==> src/rtl/skid_pipeline_arbiter.sv <==
// Round-robin burst arbiter that shares one ready/valid stream among
// INPUT_COUNT requesters. A grant is held until the granted requester
// transfers a word flagged last, or until MAX_BURST words have transferred.
// Handshake and data of the granted requester are muxed combinationally.
// The register stages live in the downstream skid buffer pipeline.
//
// state | meaning
// IDLE  | no grant; pick the next valid requester after the previous grant
// BUSY  | requester r_grant owns the output until last or burst limit
module skid_pipeline_arbiter #(
  parameter int WORD_WIDTH   = 8,
  parameter int INPUT_COUNT  = 4,
  parameter int SOURCE_WIDTH = 2,
  parameter int MAX_BURST    = 4
) (
  input  logic                              clock,
  input  logic                              clear,
  input  logic [INPUT_COUNT-1:0]            input_valid,
  output logic [INPUT_COUNT-1:0]            input_ready,
  input  logic [INPUT_COUNT*WORD_WIDTH-1:0] input_data,
  input  logic [INPUT_COUNT-1:0]            input_last,
  output logic                              output_valid,
  input  logic                              output_ready,
  output logic [WORD_WIDTH-1:0]             output_data,
  output logic                              output_last,
  output logic [SOURCE_WIDTH-1:0]           output_source
);

  localparam int CNT_W = (MAX_BURST > 0) ? $clog2(MAX_BURST + 1) : 1;
  localparam logic [CNT_W-1:0] LAST_BEAT =
    (MAX_BURST > 0) ? CNT_W'(MAX_BURST - 1) : '0;
  localparam logic [SOURCE_WIDTH-1:0] PREV_RESET = SOURCE_WIDTH'(INPUT_COUNT - 1);
  localparam logic LIMIT_ON = (MAX_BURST > 0);

  typedef enum logic {IDLE, BUSY} state_t;

  state_t                  r_state, w_state_nxt;
  logic [SOURCE_WIDTH-1:0] r_grant, w_grant_nxt;
  logic [SOURCE_WIDTH-1:0] r_prev, w_prev_nxt;
  logic [CNT_W-1:0]        r_count, w_count_nxt;
  logic [SOURCE_WIDTH-1:0] w_pick, w_idx;
  logic                    w_any;
  logic                    w_sel_valid, w_sel_last;
  logic [WORD_WIDTH-1:0]   w_sel_data;
  logic                    w_xfer, w_release;

  // Round-robin search: lowest offset after r_prev wins, so iterate downward
  always_comb begin
    w_pick = '0;
    w_idx  = '0;
    w_any  = 1'b0;
    for (int k = INPUT_COUNT; k >= 1; k--) begin
      w_idx = SOURCE_WIDTH'((int'(r_prev) + k) % INPUT_COUNT);
      if (input_valid[w_idx]) begin
        w_pick = w_idx;
        w_any  = 1'b1;
      end
    end
  end

  // Mux the granted requester's valid, last and data
  always_comb begin
    w_sel_valid = 1'b0;
    w_sel_last  = 1'b0;
    w_sel_data  = '0;
    for (int i = 0; i < INPUT_COUNT; i++) begin
      if (r_grant == SOURCE_WIDTH'(i)) begin
        w_sel_valid = input_valid[i];
        w_sel_last  = input_last[i];
        w_sel_data  = input_data[i*WORD_WIDTH +: WORD_WIDTH];
      end
    end
  end

  // Transfer and release qualifiers; output_ready only gates ready and transfer
  always_comb begin
    w_xfer    = (r_state == BUSY) && w_sel_valid && output_ready && !clear;
    w_release = w_xfer && (w_sel_last || (LIMIT_ON && (r_count == LAST_BEAT)));
  end

  // Next-state and output decode; clear masks the handshake so no word is taken
  always_comb begin
    w_state_nxt   = r_state;
    w_grant_nxt   = r_grant;
    w_prev_nxt    = r_prev;
    w_count_nxt   = r_count;
    input_ready   = '0;
    output_valid  = 1'b0;
    output_last   = 1'b0;
    output_data   = '0;
    output_source = '0;
    case (r_state)
      IDLE: begin
        if (w_any) begin
          w_grant_nxt = w_pick;
          w_count_nxt = '0;
          w_state_nxt = BUSY;
        end
      end
      BUSY: begin
        output_valid         = w_sel_valid && !clear;
        output_last          = w_sel_last;
        output_data          = w_sel_data;
        output_source        = r_grant;
        input_ready[r_grant] = output_ready && !clear;
        if (w_xfer) begin
          w_count_nxt = r_count + 1'b1;
        end
        if (w_release) begin
          w_state_nxt = IDLE;
          w_prev_nxt  = r_grant;
          w_count_nxt = '0;
        end
      end
      default: w_state_nxt = IDLE;
    endcase
  end

  // State register with synchronous clear
  always_ff @(posedge clock) begin
    if (clear) begin
      r_state <= IDLE;
      r_grant <= '0;
      r_prev  <= PREV_RESET;
      r_count <= '0;
    end else begin
      r_state <= w_state_nxt;
      r_grant <= w_grant_nxt;
      r_prev  <= w_prev_nxt;
      r_count <= w_count_nxt;
    end
  end

endmodule

==> config.mk <==
export PLATFORM = asap7
export DESIGN_NAME = skid_pipeline_arbiter
export DESIGN_NICKNAME = d
export VERILOG_FILES = /design/src/rtl/skid_pipeline_arbiter.sv
export SDC_FILE = /design/constraint.sdc
export NUM_CORES = 1
export LEC_CHECK = 0
export ABC_AREA = 1
export BUFFER_PORTS_ARGS = -buffer_cell BUFx4_ASAP7_75t_R
export CELL_PAD_IN_SITES_DETAIL_PLACEMENT = 2
export CELL_PAD_IN_SITES_GLOBAL_PLACEMENT = 2
export CORE_MARGIN = 0.5
export CORE_UTILIZATION = 26
export CORNER = BC
export DETAILED_ROUTE_END_ITERATION = 16
export PLACE_DENSITY_LB_ADDON = 0.1
export SKIP_LAST_GASP = 1
export SYNTH_ARGS = -nofsm -noshare
export SYNTH_HDL_FRONTEND = slang
export SYNTH_SLANG_ARGS = --single-unit
==> constraint.sdc <==
# times in ps, capacitances in fF
create_clock -name clock -period 275 [get_ports clock]
set_input_delay 13.75 -clock clock [delete_from_list [all_inputs] [get_ports clock]]
set_output_delay 13.75 -clock clock [all_outputs]
set_load 5 [all_outputs]
==> results.json, run 1 <==
{
  "vias_per_cell": 5.49,
  "place_hpwl_um": 423,
  "skew_ps": 1.82,
  "hold_path_end": "r_count[2]",
  "clock_sinks": 8,
  "netlist_area_um2": 17.6,
  "routed_wirelength_um": 480,
  "drv_slew": 0,
  "dieArea_um2": 85.2,
  "worst_slew_pin_slew_ps": 103,
  "drtPass1Iterations": 2,
  "ioPinCount": 59,
  "drive_above_1_share": 0.462,
  "n_antenna_cell": 0,
  "clock_path_buffers": 2,
  "netlist_instances": 164,
  "ant_nets": 0,
  "p_total_mw": 0.223,
  "num_vias": 1553,
  "dr_wl_m3_um": 252,
  "max_slew_margin": 0.679,
  "clk_latency_ps": 28,
  "yosys_register_bits": 8,
  "finalNetCount": 268,
  "finalHoldViolCount": 0,
  "cts_tree": "built",
  "m4WireLength_um": 26,
  "worst-setup-path-type": "flop to output pin",
  "tns_ps": 0,
  "yosysWarningCount": 1,
  "setup_viol": 0,
  "critPathSlowestCell": "DFFHQNx1",
  "area_delta_synth_final_pct": 42.1,
  "clock.fmax_mhz": 4070,
  "clk_pin_slew_ps": 12,
  "cts_root_buf": "BUFx2",
  "drt_iter0_drc": 13,
  "outcome": "finished, final reports clean",
  "place_inst": 279,
  "gr-usage-all-layers": 0.0712,
  "worstPathRequired_ps": 261,
  "crit_fanout": 9,
  "top_layer_used": "M5",
  "peakVddDrop_uv": 1580,
  "syn_nets": 207,
  "cp.arrival_ps": 232,
  "cellLeakagePower_nw": 15.8,
  "cpPeakStageDelay_ps": 68,
  "io_buffers": 58,
  "syn_area_per_cell_um2": 0.107,
  "startpoint_type": "flop",
  "core-area_um2": 66.0,
  "initial_utilization": 0.267,
  "powerDensity_mw_per_mm2": 8920,
  "grt_pass1_wl_um": 778,
  "gp_congestion": 0.522,
  "die_h_um": 9.23,
  "post-route-util": 0.379,
  "ys_seq_area_frac": 0.132,
  "die_width_um": 9.23,
  "cts-resized-gates": 0,
  "min_period_over_period": 0.893,
  "r2r_slack_ps": 55,
  "wire_per_inst_um": 1.70,
  "critPathCaptureType": "output pin",
  "wl_m2_um": 185,
  "route.detailed.drc": 0,
  "r2r-end": "r_count[0]",
  "layout_min_cycle_time_ps": 246,
  "maxCapViolCount": 0,
  "stdcell_count": 283,
  "rows": 30,
  "rsz0062_at_grt": "false",
  "grt.overflow.total": 0,
  "grt_pass1_vias": 1667,
  "r2r_start": "r_prev[0]",
  "ys_types": 24,
  "worstPathCellList": "INVx2 > NAND2x1 > OAI22x1 > OA21x2 > BUFx4",
  "cts_buffers": 3,
  "grt_max_degree": 12,
  "reg2reg_depth": 7,
  "worst_hold_path_type": "primary input to flop",
  "holdPathStages": 3,
  "hold_path_startpoint": "clear",
  "h-tree-depth": 1
}
[layout make-up]
cell class                      count  area, um2
Fill cell                         443       41.0
Inverter                           35       1.75
Clock buffer                        3      0.219
Timing Repair Buffer               62       6.25
Sequential cell                     8       2.33
Tap cell                           60       1.75
Multi-Input combinational cell    115       12.7
[placed cells by master, fill, tap and decap left out]
master,instances
DFFHQNx1,8
NAND2x2,11
NOR3x1,1
AND2x2,2
AO21x1,6
BUFx4,58
NAND2x1,17
AO22x1,8
NOR2x1,19
AND3x1,3
OA21x2,11
NAND3x1,2
OAI21x1,7
BUFx2,4
AOI21x1,12
XNOR2x2,1
INVx1,29
BUFx3,3
OR2x2,4
INVx2,5
XOR2x2,3
INVx11,1
OAI22x1,8
[worst max-delay path: cells and delay by family, from the launching register on]
family | cells | cell delay [ps]
flip-flops | 1 | 68
AO/OA/AOI/OAI | 2 | 39
buffers and inverters | 2 | 48
AND/OR/NAND/NOR | 1 | 46
[through the flow]
step	worst slack, ps	instance area, um2	hold slack, ps
final	29.5	25.0	10.9
after CTS	27.0	25.0	11.3
after global placement	51.0	24.8	30.0
after global routing	19.3	25.0	10.9
after detailed placement	48.9	24.8	30.2
after floorplan	90.2	17.6	23.7
[kinds of logic (layout without fill, tap and decap cells)]
kind of cell              after synthesis  in the layout  synth area share
and+or+nand+nor                        59             59             0.342
AOI/OAI and AO/OA                      52             52             0.345
buffers and inverters                  41            100             0.145
DFF                                     8              8             0.132
xor gates and xnor gates                4              4            0.0364
[state kept, by name, summed over array words and instances (netlist names)]
name and cells:
r_prev 2, r_count 3, r_state 1, r_grant 2
[worst max-delay path by stage]
stage,from,end,cells past startpoint
final,r_grant[0],output_data[5],5
after global routing,r_grant[0],output_data[5],5
after CTS,r_grant[0],output_data[5],5
after detailed placement,r_prev[0],r_count[0],7
after global placement,r_prev[0],r_count[0],7
after floorplan,r_prev[0],r_count[1],9
[cell usage after synthesis, drive strengths merged]
library cell	instances	area share
OA21	11	0.064
NOR3	1	0.0091
XNOR2	1	0.0091
AOI21	12	0.079
OR2	4	0.020
BUF	6	0.045
NOR2	19	0.094
OAI22	8	0.066
AND3	3	0.015
AO21	6	0.030
XOR2	3	0.027
DFFHQN	8	0.13
OAI21	7	0.046
NAND2	28	0.18
INV	35	0.099
AND2	2	0.0099
AO22	8	0.060
NAND3	2	0.018
[where the power goes]
part | internal, mW | leakage [nW] | switching (mW)
Combinational | 0.0650 | 14.5 | 0.0733
Clock | 0.0146 | 0.130 | 0.0149
Sequential | 0.0487 | 1.22 | 0.00689
Total | 0.128 | 15.8 | 0.0951
[per-layer routing]
| layer | vias to the layer above | track usage |
|---|---|---|
| M4 | 30 | 0.0138 |
| M1 | 643 | - |
| M2 | 809 | 0.147 |
| M6 | 0 | 0 |
| M3 | 71 | 0.160 |
| M7 | - | 0 |
| M5 | 0 | 0.0199 |
[what timing repair did]
| item | 4_1_cts | 5_1_grt |
|---|---|---|
| setup buffers | 0 | 0 |
| hold buffers | 1 | 0 |
| endpoints found under the hold margin | 1 | 0 |
No activity file was read; power rests on OpenSTA's default activity.
==> run 2, diff against run 1 <==
--- a/config.mk
+++ b/config.mk
@@ -13,7 +13,7 @@
 export CORE_UTILIZATION = 26
 export CORNER = BC
 export DETAILED_ROUTE_END_ITERATION = 16
-export PLACE_DENSITY_LB_ADDON = 0.1
+export PLACE_DENSITY = 0.88
 export SKIP_LAST_GASP = 1
 export SYNTH_ARGS = -nofsm -noshare
 export SYNTH_HDL_FRONTEND = slang
==> run 2 against run 1 <==
Against the previous run:
- design area fell by 0.35%
- die area did not move
- first-iteration DRC count stayed put
- clock power about the same
- wire length fell by 7.9%
- critical endpoint is now output_data[3]
- clock skew down 0.74 ps
- count of clock-buffer cells in the layout unchanged
- critical path depth unchanged
==> results.json, run 2 (same netlist as run 1, synthesis figures left out) <==
{
  "cts_buffers": 3,
  "rows": 30,
  "worst-setup-path-type": "flop to output pin",
  "grt_pass1_vias": 1594,
  "wire_per_inst_um": 1.57,
  "gr-usage-all-layers": 0.0683,
  "peakVddDrop_uv": 1530,
  "p_total_mw": 0.222,
  "max_slew_margin": 0.694,
  "cts_root_buf": "BUFx2",
  "grt_max_degree": 12,
  "finalNetCount": 267,
  "die_width_um": 9.23,
  "drt_iter0_drc": 13,
  "cts-resized-gates": 0,
  "critPathCaptureType": "output pin",
  "placed_area_um2": 24.7,
  "startpoint_type": "flop",
  "crit_fanout": 9,
  "setup_viol": 0,
  "routed_wirelength_um": 442,
  "largest_register_ffs": 3,
  "worst_slew_pin_slew_ps": 97.9,
  "dieArea_um2": 85.2,
  "cts_tree": "built",
  "cts_setup_buffers": 0,
  "final_cell_mix": "BUFx4 (58), INVx1 (29), NOR2x1 (19)",
  "rsz0062_at_grt": "false",
  "die_h_um": 9.23,
  "outcome": "finished, final reports clean",
  "vias_per_cell": 5.50,
  "io_buffers": 58,
  "skew_ps": 1.08,
  "multiInputGateArea_um2": 12.7,
  "worst_slack_ps": 25.8,
  "initial_utilization": 0.267,
  "ioPinCount": 59,
  "finalHoldViolCount": 0,
  "cp.arrival_ps": 235,
  "route.detailed.drc": 0,
  "grt.overflow.total": 0,
  "hold_slack_ps": 11.0,
  "seq_area_um2": 2.33,
  "fillers": 439,
  "drive_above_1_share": 0.459,
  "preCtsSetupSlack_ps": 41.6,
  "drv_slew": 0,
  "tns_ps": 0,
  "worstPathRequired_ps": 261,
  "min_period_over_period": 0.906,
  "drtPass1Iterations": 2,
  "largest_register": "r_count",
  "clock_sinks": 8,
  "maxCapViolCount": 0,
  "clk_latency_ps": 28,
  "cellLeakagePower_nw": 15.7,
  "core-area_um2": 66.0,
  "worst_hold_path_type": "primary input to flop",
  "area_delta_synth_final_pct": 41.6,
  "stdcell_area_um2": 25.0,
  "layout_min_cycle_time_ps": 249,
  "num_vias": 1551,
  "grt_pass1_wl_um": 756,
  "reg_top3": "r_count: 3 flops, r_grant: 2 flops, r_prev: 2 flops",
  "layout_commonest_cell": "BUFx4",
  "stdcell_count": 282,
  "post-route-util": 0.378,
  "clock.fmax_mhz": 4010,
  "clk_pin_slew_ps": 11,
  "powerDensity_mw_per_mm2": 8900,
  "clock_path_buffers": 2,
  "n_antenna_cell": 0,
  "place_inst": 278,
  "ant_nets": 0,
  "h-tree-depth": 1,
  "gp_congestion": 0.495,
  "place_hpwl_um": 388,
  "hold_buffers": 1
}
[run 2: changes by cell type in the layout (fill, tap and decap cells not counted), sizes merged]
cell / previous run / this run
BUF: 65 / 64
[run 2: routing by layer]
metal  wire length, um  track usage
M2                 189        0.165
M3                 204        0.134
M4                  38       0.0176
M5                  10       0.0129
M6                   0            0
M7                   0            0
[run 2: final cells by class]
type	count	share of cell area
well taps	60	0.0701
multi-input cells	115	0.511
repair buffers	61	0.247
flip-flops and latches	8	0.0935
inverters	35	0.0701
clock buffers	3	0.00876
[run 2: path summary, 6_finish.rpt]
path | startpoint | endpoint | slack [ps] | cells past startpoint
worst max-delay path | r_grant[0] | output_data[3] | 26 | 5
worst min-delay path | clear | r_count[2] | 11 | 3
worst max register to register | r_grant[1] | r_prev[0] | 49 | 8
worst min register to register | r_prev[1] | r_prev[1] | 53 | 2
[run 2: report_power, final]
part	internal [mW]	switching [mW]	leakage [nW]
combinational	0.0645	0.0709	14.3
sequential	0.0487	0.00831	1.22
clock	0.0146	0.0151	0.130
[run 2: critical path, stage by stage (launching register included)]
cell and delay [ps]:
DFFHQNx1 69, INVx2 28, NAND2x1 45, OAI22x1 19, OA21x2 21, BUFx4 21
==> run 3, diff against run 2 <==
--- a/config.mk
+++ b/config.mk
@@ -9,7 +9,6 @@
 export BUFFER_PORTS_ARGS = -buffer_cell BUFx4_ASAP7_75t_R
 export CELL_PAD_IN_SITES_DETAIL_PLACEMENT = 2
 export CELL_PAD_IN_SITES_GLOBAL_PLACEMENT = 2
-export CORE_MARGIN = 0.5
 export CORE_UTILIZATION = 26
 export CORNER = BC
 export DETAILED_ROUTE_END_ITERATION = 16
==> run 3 against run 2 <==
Against the previous run:
- first-iteration DRC count is 15% lower
- largest power group unchanged
- critical path type unchanged
- clock power about the same
- power is 1.6% higher
- via count is 1.5% lower
==> results.json, run 3 (same netlist as run 1, synthesis figures left out) <==
{
  "rsz0062_at_grt": "false",
  "grt_pass1_vias": 1662,
  "critPathSlowestCell": "DFFHQNx1",
  "die_width_um": 10.2,
  "outcome": "finished, final reports clean",
  "setup_viol": 0,
  "final_cell_mix": "BUFx4 (58), INVx1 (29), NOR2x1 (19)",
  "worst_slew_pin_slew_ps": 94.3,
  "vias_per_cell": 5.36,
  "routed_wirelength_um": 497,
  "worst_hold_path_type": "primary input to flop",
  "die_h_um": 10.2,
  "cts_tree": "built",
  "drt_iter0_drc": 11,
  "preCtsSetupSlack_ps": 54.0,
  "largest_register": "r_count",
  "grt_max_degree": 12,
  "critPathCaptureType": "output pin",
  "grt_pass1_wl_um": 798,
  "grt.overflow.total": 0,
  "worst-setup-path-type": "flop to output pin",
  "ant_nets": 0,
  "route.detailed.drc": 0,
  "ioPinCount": 59,
  "layout_commonest_cell": "BUFx4",
  "cpPeakStageDelay_ps": 71,
  "powerDensity_mw_per_mm2": 8950,
  "clock.fmax_mhz": 4180,
  "cts_setup_buffers": 0,
  "maxCapViolCount": 0,
  "skew_ps": 1.24,
  "cellLeakagePower_nw": 16.0,
  "cts_buffers": 3,
  "reg_top3": "r_count: 3 flops, r_grant: 2 flops, r_prev: 2 flops",
  "startpoint_type": "flop",
  "area_delta_synth_final_pct": 43.1,
  "fillers": 437,
  "worstPathCellList": "NAND2x1 > OAI22x1 > OA21x2 > BUFx4",
  "hold_slack_ps": 10.6,
  "h-tree-depth": 1,
  "gr-usage-all-layers": 0.0604,
  "cp_top_family": "flip-flops",
  "clock_path_buffers": 2,
  "finalNetCount": 270,
  "cp.arrival_ps": 225,
  "num_vias": 1527,
  "clk_latency_ps": 28,
  "tns_ps": 0,
  "min_period_over_period": 0.869,
  "n_antenna_cell": 0,
  "clk_pin_slew_ps": 12,
  "clock_sinks": 8,
  "drv_slew": 0,
  "peakVddDrop_uv": 1470,
  "wire_per_inst_um": 1.74,
  "drive_above_1_share": 0.467,
  "crit_fanout": 11,
  "gp_congestion": 0.507,
  "io_buffers": 58,
  "dieArea_um2": 105,
  "place_hpwl_um": 444,
  "finalHoldViolCount": 0,
  "max_slew_margin": 0.705,
  "core-area_um2": 66.0,
  "drtPass1Iterations": 4,
  "layout_min_cycle_time_ps": 239,
  "post-route-util": 0.382,
  "dr_wl_m3_um": 225,
  "worstPathRequired_ps": 261,
  "rows": 30,
  "initial_utilization": 0.267,
  "cp_num_buf_inv": 1,
  "p_total_mw": 0.226,
  "wl_m2_um": 208,
  "m4WireLength_um": 44,
  "worst_slack_ps": 35.9,
  "largest_register_ffs": 3,
  "cts_root_buf": "BUFx2"
}
## run 3: worst paths after layout
| check | end | slack, ps | startpoint | cells after the start |
|---|---|---|---|---|
| setup reg to reg | r_count[0] | 59 | r_prev[0] | 7 |
| hold reg to reg | r_prev[1] | 51 | r_prev[1] | 2 |
| setup / recovery | output_data[3] | 36 | r_grant[1] | 4 |
| hold / removal | r_count[2] | 11 | clear | 3 |
## run 3: final cells by class
| type | count | area, um2 | share of cell area |
|---|---|---|---|
| repair buffers | 64 | 6.43 | 0.255 |
| inverters | 35 | 1.75 | 0.0694 |
| clock buffers | 3 | 0.219 | 0.00867 |
| flip-flops and latches | 8 | 2.33 | 0.0925 |
| multi-input cells | 115 | 12.7 | 0.505 |
| well taps | 60 | 1.75 | 0.0694 |
## run 3: stage by stage
| stage | area [um2] | instances |
|---|---|---|
| 4_1_cts | 25.2 | 285 |
| 2_1_floorplan | 17.6 | 164 |
| 3_3_place_gp | 24.9 | 281 |
| 3_5_place_dp | 24.9 | 281 |
| 5_1_grt | 25.2 | 285 |
| 6_report | 25.2 | 285 |
## run 3: what timing repair did
action / 4_1_cts / 5_1_grt
endpoints found under the hold margin: 1 / 0
hold buffers: 1 / 0
gates resized for setup: 0 / 0
## run 3: worst reg2reg max path: cells and delay by family, from the launching register on
kind	cells	stage delay (ps)
simple gates	5	87
flops	1	72
compound gates	1	24
xor+xnor	1	23
## run 3: metal layers
layer	vias to the layer above	GRT usage	share of wire
M5	0	0.0138	0.036
M1	647	-	-
M4	20	0.0164	0.089
M7	-	0	0
M6	0	0	0
M2	785	0.139	0.42
M3	75	0.122	0.45
## run 3: power breakdown
group	internal [mW]	switching (mW)	leakage, nW
Clock	0.0146	0.0152	0.130
Combinational	0.0663	0.0741	14.6
Sequential	0.0487	0.00665	1.22
